<file path="config.mk">
export PLATFORM = asap7
export DESIGN_NAME = cordic_vectoring
export DESIGN_NICKNAME = d
export VERILOG_FILES = /design/src/rtl/cordic_pkg.sv /design/src/rtl/cordic_vec_step.sv /design/src/rtl/cordic_vectoring.sv
export SDC_FILE = /design/constraint.sdc
export NUM_CORES = 1
export LEC_CHECK = 0
export ABC_AREA = 1
export ABC_CLOCK_PERIOD_IN_PS = 1540
export BUFFER_PORTS_ARGS = -buffer_cell BUFx2_ASAP7_75t_R
export CAP_MARGIN = 20
export CORE_ASPECT_RATIO = 0.75
export CORE_MARGIN = 1
export CORE_UTILIZATION = 63
export CORNER = WC
export DETAILED_ROUTE_END_ITERATION = 10
export GPL_ROUTABILITY_DRIVEN = 0
export PLACE_DENSITY = 0.92
export SETUP_SLACK_MARGIN = 5.0
export SLEW_MARGIN = 20
export SYNTH_ARGS = -nofsm -noshare
export SYNTH_HDL_FRONTEND = slang
export SYNTH_SLANG_ARGS = --single-unit
export TNS_END_PERCENT = 5
</file>
<file path="constraint.sdc">
# times in ps, capacitances in fF
create_clock -name CLK_100MHZ -period 1540 [get_ports CLK_100MHZ]
set_clock_uncertainty 10 [all_clocks]
set_input_delay 231 -clock CLK_100MHZ [delete_from_list [all_inputs] [get_ports CLK_100MHZ]]
set_output_delay 231 -clock CLK_100MHZ [all_outputs]
set_load 2 [all_outputs]
</file>
<file path="src/rtl/cordic_pkg.sv">
// rtl/cordic_pkg.sv - shared constants, arctangent table and FSM encoding for the vectoring CORDIC
package cordic_pkg;

   localparam int             ANGLE_W = 16;
   localparam logic [8:0]     K_COMP  = 9'd155;
   localparam logic [15:0]    Z_PI2   = 16'h4000;
   localparam logic [15:0]    Z_NPI2  = 16'hC000;

   typedef enum logic [1:0] {
      IDLE = 2'd0,
      ITER = 2'd1,
      DONE = 2'd2
   } state_t;

   // atan(2^-i) in binary-angle units (0x8000 = pi)
   function automatic logic [ANGLE_W-1:0] atan_lut(input logic [3:0] i);
      case (i)
         4'd0:    atan_lut = 16'h2000;
         4'd1:    atan_lut = 16'h12E4;
         4'd2:    atan_lut = 16'h09FB;
         4'd3:    atan_lut = 16'h0511;
         4'd4:    atan_lut = 16'h028B;
         4'd5:    atan_lut = 16'h0145;
         4'd6:    atan_lut = 16'h00A2;
         4'd7:    atan_lut = 16'h0051;
         4'd8:    atan_lut = 16'h0028;
         4'd9:    atan_lut = 16'h0014;
         4'd10:   atan_lut = 16'h000A;
         4'd11:   atan_lut = 16'h0005;
         4'd12:   atan_lut = 16'h0002;
         4'd13:   atan_lut = 16'h0001;
         default: atan_lut = 16'h0000;
      endcase
   endfunction

endpackage

</file>
<file path="src/rtl/cordic_vec_step.sv">
// rtl/cordic_vec_step.sv - one combinational vectoring micro-rotation driving y toward zero
module cordic_vec_step
   import cordic_pkg::*;
#(
   parameter int W = 10
) (
   input  logic signed [W-1:0]       x,
   input  logic signed [W-1:0]       y,
   input  logic        [ANGLE_W-1:0] z,
   input  logic        [3:0]         i,
   output logic signed [W-1:0]       x_next,
   output logic signed [W-1:0]       y_next,
   output logic        [ANGLE_W-1:0] z_next
);

   logic signed [W-1:0]  x_sh;
   logic signed [W-1:0]  y_sh;
   logic [ANGLE_W-1:0]   a;

   always_comb begin
      x_sh = x >>> i;
      y_sh = y >>> i;
      a    = atan_lut(i);
      if (!y[W-1]) begin
         x_next = x + y_sh;
         y_next = y - x_sh;
         z_next = z + a;
      end else begin
         x_next = x - y_sh;
         y_next = y + x_sh;
         z_next = z - a;
      end
   end

endmodule

</file>
<file path="src/rtl/cordic_vectoring.sv">
// rtl/cordic_vectoring.sv - iterative vectoring CORDIC returning phase and gain-compensated magnitude
module cordic_vectoring
   import cordic_pkg::*;
#(
   parameter int XY_SZ = 8,
   parameter int STG   = 8
) (
   input  logic                    CLK_100MHZ,
   input  logic                    RST_N,
   input  logic                    start,
   input  logic signed [XY_SZ-1:0] x_in,
   input  logic signed [XY_SZ-1:0] y_in,
   output logic                    busy,
   output logic                    done,
   output logic [ANGLE_W-1:0]      angle_out,
   output logic [XY_SZ:0]          mag_out
);

   localparam int                 W       = XY_SZ + 2;
   localparam logic [3:0]         LAST    = 4'(STG - 1);
   localparam logic signed [W+8:0] MAG_MAX = (W+9)'((1 << (XY_SZ + 1)) - 1);

   state_t                state;
   logic [3:0]            cnt;
   logic                  zero_in;
   logic signed [W-1:0]   x, y, x_n, y_n, xe, ye, x0, y0;
   logic [ANGLE_W-1:0]    z, z_n, z0;
   logic signed [W+8:0]   prod, scaled;
   logic [XY_SZ:0]        mag_c;

   assign xe = {{2{x_in[XY_SZ-1]}}, x_in};
   assign ye = {{2{y_in[XY_SZ-1]}}, y_in};

   // Fold the left half-plane into |angle| <= pi/2 so the micro-rotations converge
   always_comb begin
      x0 = xe;
      y0 = ye;
      z0 = '0;
      if (xe[W-1]) begin
         if (!ye[W-1]) begin
            x0 = ye;
            y0 = -xe;
            z0 = Z_PI2;
         end else begin
            x0 = -ye;
            y0 = xe;
            z0 = Z_NPI2;
         end
      end
   end

   cordic_vec_step #(.W(W)) u_step (
      .x      (x),
      .y      (y),
      .z      (z),
      .i      (cnt),
      .x_next (x_n),
      .y_next (y_n),
      .z_next (z_n)
   );

   assign prod   = (W+9)'(x_n) * (W+9)'($signed(K_COMP));
   assign scaled = prod >>> 8;

   always_comb begin
      mag_c = scaled[XY_SZ:0];
      if (scaled < 0)
         mag_c = '0;
      else if (scaled > MAG_MAX)
         mag_c = '1;
   end

   always_ff @(posedge CLK_100MHZ) begin
      if (!RST_N) begin
         state     <= IDLE;
         cnt       <= '0;
         busy      <= 1'b0;
         done      <= 1'b0;
         angle_out <= '0;
         mag_out   <= '0;
         zero_in   <= 1'b0;
         x         <= '0;
         y         <= '0;
         z         <= '0;
      end else begin
         case (state)
            IDLE: begin
               if (start) begin
                  x       <= x0;
                  y       <= y0;
                  z       <= z0;
                  zero_in <= (x_in == '0) && (y_in == '0);
                  cnt     <= '0;
                  busy    <= 1'b1;
                  state   <= ITER;
               end
            end
            ITER: begin
               x   <= x_n;
               y   <= y_n;
               z   <= z_n;
               cnt <= cnt + 4'd1;
               if (cnt == LAST) begin
                  // A zero vector has no phase; report 0 rather than the summed table
                  angle_out <= zero_in ? '0 : z_n;
                  mag_out   <= mag_c;
                  done      <= 1'b1;
                  state     <= DONE;
               end
            end
            DONE: begin
               done  <= 1'b0;
               busy  <= 1'b0;
               state <= IDLE;
            end
            default: state <= IDLE;
         endcase
      end
   end

endmodule
</file>
* Word level (Yosys, flattened, before mapping)
Memories as Yosys holds them, arrays and structs flattened. A register that Yosys moved wholly into a read port is not among the register bits.
Index checks and enable logic that the tools add are counted.
** Storage, ports and cells
- Input port bits :: 19
- Output and inout port bits :: 27
- Memory bits (read-only) :: 224
- Memories :: 1
- Bits in registers :: 70
** Operators by class
- Reductions and logical operators :: 13
- Order comparisons :: 2
- Multipliers :: 1
- $add $sub $neg :: 9
- Eq/ne operators :: 5
- Shift operators :: 2
- Multiplexer cells :: 29
** Memories
- (name not given) :: depth 16, bits a word 14, read ports 1, clocked after Yosys merged registers in 1, wr ports 0, line cordic_pkg.sv:17 : case (i)
** Operators by type and width (number)
- 10-bit 2-to-1 mux :: 8
- 16-bit 2-to-1 mux :: 5
- 10-bit one-hot mux with 2 select lines :: 2
- 16-bit one-hot mux with 2 select lines :: 1
- 10-bit adder :: 2
- 8-bit negation with 10-bit output :: 2
- 10-bit by 4-bit >>> shifter with 10-bit output :: 2
- 10-bit subtractor :: 2
- 10-bit by 9-bit multiplier with 19-bit output (second input constant) :: 1
- 9-bit 2-to-1 mux :: 2
- 16-bit adder :: 1
- 8-bit zero test :: 2
- 16-bit subtractor :: 1
- 4-bit 2-to-1 mux :: 3
- 2-bit AND reduction :: 6
- 11-bit by 10-bit greater-than comparator with 1-bit output (second input constant) :: 1
- 11-bit by 1-bit less-than comparator with 1-bit output (second input constant) :: 1
- 4-bit one-hot mux with 2 select lines :: 1
- 2-bit nonzero test :: 3
- 4-bit by 1-bit adder with 4-bit output (second input constant) :: 1
- 4-bit by 3-bit equality test with 1-bit output (second input constant) :: 1
- 2-bit 2-to-1 mux :: 2
- 2-bit inequality test (second input constant) :: 2
- 1-bit one-hot mux with 2 select lines :: 2
- 6 further kinds :: 7

* Longest topological paths before layout
Gate-level depths: netlist of the first run.
- Depth in word-level cells :: 7
- Depth in mapped cells :: 37
- Mapped depth without buffers :: 36

* Hierarchy
Synthesis of the first run repeated with hierarchy kept, for this count alone.
** Unflattened totals
- Cells, all modules :: 1398
- Area total of the unflattened synthesis :: 148.147 um^2
** By module, submodules not included
- cordic_vectoring :: cells an instance 716, area each 79.767 um^2, sequential area each 20.412 um^2, instances 1
- cordic_vec_step :: cells an instance 682, area each 68.380 um^2, sequential area each 0.000 um^2, instances 1

* Worst setup path after synthesis of the first run
Ideal clock, no wire load.
- Path type :: register to register
- Start point :: reg y[9]
- End point :: reg mag_out[7]
- Arrival time :: 1308.5 ps
- Path slack :: 191.6 ps
- Cell stages (with the launch flop) :: 35
- Clock period less this slack :: 1348.4 ps
- Setup time :: 29.9 ps
- Path buffers :: 1
- Cells stage by stage :: DFFHQNx1 BUFx3 INVx2 NAND2x1 AOI21x1 NOR2x1 OAI21x1 NOR3x1 NAND3x2 AOI21x1 NAND2x1 AOI21x1 INVx1 OAI21x1 AOI21x1 INVx2 OAI21x1 NAND2x2 AOI21x1 NOR2x1 INVx2 FAx1 INVx1 FAx1 INVx1 FAx1 XNOR2x2 INVx1 AND2x2 AOI21x1 OAI21x1 NOR2x1 OAI21x1 NAND2x1 AOI21x1
** On the way
- Cells in the longest elaborated chain, start to end :: 7
- Elaborated cells on any way between the ends :: 9
- Those cells by class :: add/sub (2); mul (1); order compare (2); shift (1); mux (3)
** RTL lines
- from (decl) :: line cordic_vectoring.sv:26 : logic signed [W-1:0] x, y, x_n, y_n, xe, ye, x0, y0;
- from (signal assigned) :: line cordic_vectoring.sv:90 : y <= y0;
- from (signal assigned) :: line cordic_vectoring.sv:100 : y <= y_n;
- 10-bit by 4-bit >>> shifter with 10-bit output :: line cordic_vec_step.sv:22 : y_sh = y >>> i;
- 10-bit adder or 10-bit subtractor (tied branches) :: line cordic_vec_step.sv:25, cordic_vec_step.sv:29
- 10-bit 2-to-1 mux (*) :: line cordic_vec_step.sv:24 : if (!y[W-1]) begin
- 10-bit by 9-bit multiplier with 19-bit output (*) :: line cordic_vectoring.sv:62 : assign prod = (W+9)'(x_n) * (W+9)'($signed(K_COMP));
- 11-bit by 10-bit greater-than comparator with 1-bit output :: line cordic_vectoring.sv:69 : else if (scaled > MAG_MAX)
- 9-bit 2-to-1 mux :: line cordic_vectoring.sv:69
- 9-bit 2-to-1 mux (*) :: line cordic_vectoring.sv:67 : if (scaled < 0)
- to (signal assigned) :: line cordic_vectoring.sv:106 : mag_out <= mag_c;
- to (decl) :: line cordic_vectoring.sv:16 : output logic [XY_SZ:0] mag_out
Mark *: on every way between the ends. The rest lies on a longest branch, timed or not.
A chain may end at the register's enable or synchronous reset.

* Final worst setup path of the first run
- Start point :: reg cnt[0]
- End point :: reg mag_out[7]
** On the way
- Cells in the longest elaborated chain, start to end :: 7
- Elaborated cells on any way between the ends :: 11
- Those cells by class :: add/sub (2); mul (1); order compare (2); eq/ne (1); shift (1); mux (3); reduce/logical (1)
** RTL lines
- from (decl) :: line cordic_vectoring.sv:24 : logic [3:0] cnt;
- from (signal assigned) :: line cordic_vectoring.sv:102 : cnt <= cnt + 4'd1;
- 10-bit by 4-bit >>> shifter with 10-bit output :: line cordic_vec_step.sv:22
- 10-bit adder or 10-bit subtractor (tied branches) :: line cordic_vec_step.sv:25, cordic_vec_step.sv:29
- 10-bit 2-to-1 mux :: line cordic_vec_step.sv:24
- 10-bit by 9-bit multiplier with 19-bit output :: line cordic_vectoring.sv:62
- 11-bit by 10-bit greater-than comparator with 1-bit output :: line cordic_vectoring.sv:69
- 9-bit 2-to-1 mux :: line cordic_vectoring.sv:69
- 9-bit 2-to-1 mux :: line cordic_vectoring.sv:67
Several ways; a longest one is shown, not always the timed one.

==> impl_metrics.json, run 1 <==
{
  "root_buffer": "BUFx4",
  "required_ps": 1602,
  "slowest_stage": "DFFHQNx2",
  "crit_arrival_ps": 1546,
  "grt_pass1_wl_mm": 4.71,
  "dr.first_iter.drc_count": 210,
  "max_freq_mhz": 674,
  "hp-start": "done$_SDFFE_PN0P_",
  "setup_viol": 0,
  "layout_min_cycle_time_ps": 1484,
  "ys_types": 46,
  "grt_use_total_pct": 12.1,
  "synth-main-ff-cell": "DFFHQNx1",
  "totalWireLength_mm": 2.94,
  "numCtsBuffers": 9,
  "vias_per_cell": 7.68,
  "grt_pass1_vias": 9773,
  "ys_ff_latch": 84,
  "grt_start_max_net_pins": 47,
  "hold_viol_final": 0,
  "cts_max_level": 3,
  "m3_length_mm": 1.34,
  "rows": 48,
  "period_share_pct": 96.3,
  "synth.avg_cell_area_sq_um": 0.111,
  "drt-m2-wl_mm": 1.09,
  "slew_viol_final": 0,
  "die_h_microns": 15.1,
  "yosysSeqAreaShare_pct": 16.9,
  "start_util_pct": 64.0,
  "die_w_microns": 19.5,
  "holdCritPathClass": "flip-flop to flip-flop",
  "wl_m4_microns": 465,
  "crit_top_cell": "AOI21x1",
  "hold_path_depth": 2,
  "cap_violations": 0,
  "core_sq_um": 226,
  "diodes": 0,
  "drtAntennaViolNets": 0,
  "hpwl_mm": 2.41,
  "cts_buffer_depth": 2,
  "drive_above_1_share_pct": 29.0,
  "die_area_sq_um": 295,
  "post-route-drc-count": 0,
  "worstMarginPinSlew_ps": 238,
  "status": "finished clean",
  "r2r_slack_ps": 56,
  "num_io_pins": 46,
  "startpoint": "cnt[0]$_SDFFE_PN0P_",
  "max_slew_margin_pct": 25.7,
  "path_delay_family": "simple AND/OR/NAND/NOR gates",
  "fin_setup_tns_ps": 0,
  "cts_sinks": 84,
  "ff2ff_path_depth": 35,
  "cp-start-kind": "flip-flop",
  "rr_endpoint": "mag_out[7]$_SDFFE_PN0P_",
  "clk_pin_slew_worst_paths_ps": 39,
  "dr.pass1.iters": 4,
  "grt_overflow": 0,
  "vias": 10994,
  "criticalPathCategory": "flip-flop to flip-flop",
  "netlist_area_sq_um": 145,
  "reg2reg_from": "cnt[0]$_SDFFE_PN0P_",
  "end_kind": "flip-flop",
  "min_to": "done$_SDFFE_PN0P_",
  "clk_latency_ps": 99,
  "crit_buf_inv": 8,
  "worst-path-stages": 35,
  "crit_fanout": 7,
  "fin_nets": 1377,
  "io_buffers": 45,
  "wire_per_inst_microns": 2.05,
  "max_stage_delay_ps": 113,
  "yosysWarnings": 1,
  "cts_tree": "done",
  "hold_buffers": 0,
  "syn_inst": 1301,
  "syn_nets": 1347,
  "area_growth_pct": 3.62,
  "final_common_cell": "INVx1",
  "async_flop_share_pct": 0,
  "final_cell_mix": "INVx1 (193), NOR2x1 (148), AO21x1 (108), AND2x2 (101), AOI21x1 (94)"
}
==> registers in the layout (all words and copies together) (netlist names) <==
register,cells
angle_out,16
z,16
u_step.a,14
x,10
y,10
mag_out,9
cnt,4
state,2
busy,1
done,1
zero_in,1
==> through the flow <==
stage	worst slack, ps	cells	hold slack, ps	utilization [%]	area [sq um]
after floorplan	192	1301	85.0	-	145
after global placement	63.2	1407	87.2	65.1	147
after detailed placement	11.3	1407	86.9	65.1	147
after CTS	5.38	1423	87.0	65.8	149
after global routing	-3.45	1432	92.2	66.3	150
final	56.3	1432	87.2	66.3	150
==> worst min-delay path: cells and delay by family (launching register included) <==
kind	cells	cell delay (ps)
AOI/OAI and AO/OA	1	31
buffers and inverters	1	16
DFF	1	75
==> worst max-delay path by stage <==
stage | end | slack (ps)
after floorplan | mag_out[7]$_SDFFE_PN0P_ | 192
after CTS | mag_out[7]$_SDFFE_PN0P_ | 5
after global placement | mag_out[8]$_SDFFE_PN0P_ | 63
after global routing | mag_out[7]$_SDFFE_PN0P_ | -3
after detailed placement | mag_out[7]$_SDFFE_PN0P_ | 11
final | mag_out[7]$_SDFFE_PN0P_ | 56
==> what timing repair did <==
| item | CTS | global route |
|---|---|---|
| setup buffers | 0 | 7 |
| endpoints found under the setup margin | 0 | 7 |
| gates resized for setup | 0 | 1 |
==> area by class of cell <==
| class | instances | area [sq um] |
|---|---|---|
| timing repair buffer | 74 | 5.74 |
| sequential | 84 | 24.5 |
| clock inverter | 5 | 0.642 |
| inverter | 212 | 9.65 |
| fill | 1041 | 76.2 |
| multi-input combinational | 950 | 105 |
| clock buffer | 11 | 1.06 |
| tap | 96 | 2.80 |
==> synth_stat cells (4+ instances only) <==
master	instances	area share (%)
BUFx2	42	2.1
AND2x2	101	6.1
NAND2x1	93	5.6
AO21x1	109	6.6
OAI21x1	85	6.9
AO221x1	7	0.71
AOI21x1	94	7.6
NAND3x2	4	0.81
NOR3x1	16	1.8
FAx1	27	3.8
INVx2	13	0.52
AND3x1	26	1.6
BUFx6f	5	0.50
OA21x2	46	3.2
XOR2x2	67	7.4
AO22x1	4	0.36
DFFHQNx1	84	17
NOR2x2	9	0.91
NOR2x1	148	9.0
NAND3x1	21	2.3
XNOR2x2	13	1.4
AO32x1	13	1.0
NAND2x2	17	1.7
INVx1	195	5.9
OR2x2	7	0.42
OR3x1	17	1.0
==> routing by layer <==
| layer | track usage [%] | vias to the layer above |
|---|---|---|
| M4 | 3.71 | 41 |
| M5 | 1.65 | 2 |
| M2 | 30.8 | 5897 |
| M6 | 0 | 0 |
| M7 | 0 | - |
| M1 | - | 4178 |
| M3 | 22.7 | 876 |
==> cells by family (layout without fill, tap and decap cells) <==
logic type,after synthesis,in the layout,share of synthesized area [%]
and+or+nand+nor,467,467,31.9
AOI/OAI and AO/OA,374,374,28.1
buffers and inverters,267,302,10.2
DFF,84,84,16.9
xor gates and xnor gates,80,80,8.87
adders and majority gates,29,29,3.99
Power of run 1 is left out: the tool's default activity adds up to more than one toggle a clock period on the data nets, which glitch-free logic cannot reach.
==> run 2, diff against run 1 <==
--- a/config.mk
+++ b/config.mk
@@ -15,6 +15,7 @@
 export CORNER = WC
 export DETAILED_ROUTE_END_ITERATION = 10
 export GPL_ROUTABILITY_DRIVEN = 0
+export MAX_ROUTING_LAYER = M5
 export PLACE_DENSITY = 0.92
 export SETUP_SLACK_MARGIN = 5.0
 export SLEW_MARGIN = 20
==> impl_metrics.json, run 2 (synthesis gave the netlist of run 1 again) <==
{
  "die_w_microns": 19.5,
  "final_cell_mix": "INVx1 (194), NOR2x1 (148), AO21x1 (108), AND2x2 (101), AOI21x1 (94)",
  "die_area_sq_um": 295,
  "fin_cells": 1439,
  "period_share_pct": 95.5,
  "grtUsagem4_pct": 3.22,
  "grt_pass1_wl_mm": 4.71,
  "required_ps": 1605,
  "clk_latency_ps": 100,
  "slew_viol_final": 0,
  "root_buffer": "BUFx4",
  "cts_buffer_depth": 2,
  "criticalPathCategory": "flip-flop to flip-flop",
  "num_io_pins": 46,
  "end_kind": "flip-flop",
  "core_sq_um": 226,
  "fin_nets": 1384,
  "crit_top_cell": "AOI21x1",
  "hold_viol_final": 0,
  "wire_per_inst_microns": 2.07,
  "cts_sinks": 84,
  "vias_per_cell": 7.57,
  "start_util_pct": 64.0,
  "final_common_cell": "INVx1",
  "layout_min_cycle_time_ps": 1471,
  "io_buffers": 45,
  "cp-start-kind": "flip-flop",
  "diodes": 0,
  "vias": 10900,
  "drtAntennaViolNets": 0,
  "grt_pass1_vias": 9657,
  "clk_pin_slew_worst_paths_ps": 44,
  "cts_max_level": 3,
  "grt_overflow": 0,
  "holdCritPathClass": "flip-flop to flip-flop",
  "crit_arrival_ps": 1536,
  "max_stage_delay_ps": 105,
  "grt_use_total_pct": 15.9,
  "drive_above_1_share_pct": 29.3,
  "cts_tree": "done",
  "grtUsagem3_pct": 23.2,
  "dr.first_iter.drc_count": 285,
  "area_growth_pct": 4.00,
  "dp.cells": 1407,
  "worstMarginPinSlew_ps": 231,
  "hpwl_mm": 2.42,
  "status": "finished clean",
  "placed_area_sq_um": 147,
  "finalInstanceArea_sq_um": 150,
  "dr.pass1.iters": 4,
  "max_freq_mhz": 680,
  "post-route-drc-count": 0,
  "busiest_layer": "M2",
  "fillers": 1032,
  "rsz0062_at_grt": "no",
  "max_slew_margin_pct": 27.9,
  "setup_viol": 0,
  "die_h_microns": 15.1,
  "slowest_stage": "DFFHQNx2",
  "rows": 48,
  "globalRoutem2Util_pct": 31.3,
  "crit_fanout": 18,
  "cap_violations": 0,
  "numCtsBuffers": 9,
  "fin_setup_tns_ps": 0,
  "totalWireLength_mm": 2.98,
  "r2r_slack_ps": 69,
  "grt_start_max_net_pins": 47
}
==> run 2: cell count changes in the layout (fill, tap and decap cells not counted), sizes merged <==
cell  before  now
BUF       85   92
==> run 2: path summary, 6_finish.rpt <==
check,from,depth (start not counted),to
setup / recovery,cnt[1]$_SDFFE_PN0P_,32,mag_out[7]$_SDFFE_PN0P_
hold / removal,angle_out[14]$_SDFFE_PN0P_,2,angle_out[14]$_SDFFE_PN0P_
setup reg to reg,cnt[1]$_SDFFE_PN0P_,32,mag_out[7]$_SDFFE_PN0P_
hold reg to reg,angle_out[14]$_SDFFE_PN0P_,2,angle_out[14]$_SDFFE_PN0P_
==> run 2: what timing repair did <==
item,4_1_cts,5_1_grt
hold buffers,0,0
setup buffers,0,14
resized for setup,0,2
setup endpoints to repair,0,7
==> run 2: cell type report <==
class	count	area [sq um]	area share (%)
tap	96	2.80	1.86
multi-input combinational	950	105	70.1
clock inverter	5	0.642	0.427
inverter	212	9.64	6.41
clock buffer	11	1.06	0.708
timing repair buffer	81	6.31	4.20
sequential	84	24.5	16.3
==> run 2: worst max-delay path: cells and delay by family, from the launching register on <==
kind,cells,cell delay [ps]
fa+ha+maj,3,219
compound gates,12,384
flops,1,105
simple gates,10,390
buf+inv,6,257
xor+xnor,1,72
==> run 2: per-layer routing <==
layer	share of wire [%]	wire [microns]	vias up
M1	-	-	4194
M2	37	1110	5778
M3	47	1390	872
M6	0	0	0
M4	15	440	56
M5	1.3	40	0
M7	0	0	-
==> run 2: metrics by stage <==
stage	setup slack, ps	hold WS [ps]	util, %
global route	1.30	92.3	66.5
finish	69.3	88.4	66.5
floorplan	192	85.0	-
CTS	5.63	88.7	65.8
global placement	63.1	87.2	65.1
detailed placement	16.2	88.4	65.1
Power of run 2 is left out for the same reason.
==> run 3, diff against run 2 <==
--- a/config.mk
+++ b/config.mk
@@ -9,9 +9,11 @@
 export ABC_CLOCK_PERIOD_IN_PS = 1540
 export BUFFER_PORTS_ARGS = -buffer_cell BUFx2_ASAP7_75t_R
 export CAP_MARGIN = 20
+export CELL_PAD_IN_SITES_DETAIL_PLACEMENT = 1
+export CELL_PAD_IN_SITES_GLOBAL_PLACEMENT = 1
 export CORE_ASPECT_RATIO = 0.75
 export CORE_MARGIN = 1
-export CORE_UTILIZATION = 63
+export CORE_UTILIZATION = 49
 export CORNER = WC
 export DETAILED_ROUTE_END_ITERATION = 10
 export GPL_ROUTABILITY_DRIVEN = 0
==> impl_metrics.json, run 3 (synthesis gave the netlist of run 1 again) <==
{
  "status": "finished clean",
  "max_stage_delay_ps": 133,
  "cts_sinks": 84,
  "numCtsBuffers": 9,
  "cts_buffer_depth": 2,
  "area_growth_pct": 3.83,
  "totalWireLength_mm": 3.38,
  "layout_min_cycle_time_ps": 1478,
  "num_io_pins": 46,
  "die_h_microns": 16.9,
  "rows": 54,
  "final_cell_mix": "INVx1 (193), NOR2x1 (148), AO21x1 (108), AND2x2 (101), AOI21x1 (94)",
  "max_freq_mhz": 677,
  "start_util_pct": 50.2,
  "vias_per_cell": 7.62,
  "cts_max_level": 3,
  "drive_above_1_share_pct": 28.9,
  "dr.first_iter.drc_count": 280,
  "diodes": 0,
  "crit_fanout": 14,
  "fin_nets": 1372,
  "max_slew_margin_pct": 38.4,
  "hold_buffers": 0,
  "dr.pass1.iters": 4,
  "drtAntennaViolNets": 0,
  "slowest_stage": "DFFHQNx2",
  "hpwl_mm": 2.75,
  "rsz0062_at_grt": "no",
  "post-route-drc-count": 0,
  "hold-worst-slack_ps": 88.2,
  "wire_per_inst_microns": 2.35,
  "final_common_cell": "INVx1",
  "cap_violations": 0,
  "worstMarginPinSlew_ps": 197,
  "grt_start_max_net_pins": 34,
  "vias": 10958,
  "clk_pin_slew_worst_paths_ps": 49,
  "period_share_pct": 96.0,
  "grt_overflow": 0,
  "die_w_microns": 21.8,
  "crit_arrival_ps": 1544,
  "core_sq_um": 288,
  "cts_tree": "done",
  "finalInstanceArea_sq_um": 150,
  "grt_pass1_wl_mm": 5.32,
  "holdCritPathClass": "flip-flop to flip-flop",
  "end_kind": "flip-flop",
  "clk_latency_ps": 102,
  "fin_setup_tns_ps": 0,
  "required_ps": 1606,
  "hold_viol_final": 0,
  "root_buffer": "BUFx4",
  "grt_use_total_pct": 14.5,
  "die_area_sq_um": 368,
  "setup_viol": 0,
  "grt_pass1_vias": 10293,
  "cp-start-kind": "flip-flop",
  "io_buffers": 45,
  "crit_top_cell": "OAI21x1",
  "criticalPathCategory": "flip-flop to flip-flop",
  "placed_area_sq_um": 147,
  "slew_viol_final": 0
}
run 3: cell count changes in the layout (fill, tap and decap cells not counted), sizes merged:
cell	delta
INV	+1
BUF	-13
run 3: per-stage QoR:
step	setup WS, ps	instances	utilization, %
floorplan	192	1301	-
CTS	10.8	1432	51.9
finish	62.2	1439	52.1
detailed placement	19.3	1416	51.1
global placement	67.2	1416	51.1
global route	4.81	1439	52.1
run 3: cell type report:
| cell class | instances | area (sq um) |
|---|---|---|
| Inverter | 212 | 9.65 |
| Multi-Input combinational cell | 950 | 105 |
| Timing Repair Buffer | 69 | 5.22 |
| Sequential cell | 84 | 24.6 |
| Clock buffer | 10 | 1.36 |
| Tap cell | 108 | 3.15 |
| Clock inverter | 6 | 0.816 |
| Fill cell | 2138 | 138 |
run 3: final timing paths:
check                             startpoint                         end  slack [ps]  cells after the start
setup / recovery           y[9]$_SDFFE_PN0P_     mag_out[7]$_SDFFE_PN0P_          62                     33
setup reg to reg           y[9]$_SDFFE_PN0P_     mag_out[7]$_SDFFE_PN0P_          62                     33
hold reg to reg   angle_out[13]$_SDFFE_PN0P_  angle_out[13]$_SDFFE_PN0P_          88                      2
hold / removal    angle_out[13]$_SDFFE_PN0P_  angle_out[13]$_SDFFE_PN0P_          88                      2
run 3: critical path: cells and delay by family (launching register included):
kind	cells	cell delay, ps
simple gates	12	416
buf+inv	8	328
compound gates	9	307
fa+ha+maj	3	200
flops	1	133
xor+xnor	1	52
run 3: metal layers:
layer | vias up | track usage, % | routed length, microns
M6 | 0 | - | 0
M5 | 0 | 1.11 | 26
M3 | 629 | 21.4 | 1570
M4 | 46 | 3.30 | 389
M7 | - | - | 0
M2 | 6115 | 28.4 | 1400
M1 | 4168 | - | -
run 3: what timing repair did:
item                                    in CTS  in global routing
setup buffers                                0                  7
endpoints found under the setup margin       0                  8
gates resized for setup                      0                  3
endpoints found under the hold margin        0                  0
Power of run 3 is left out for the same reason.
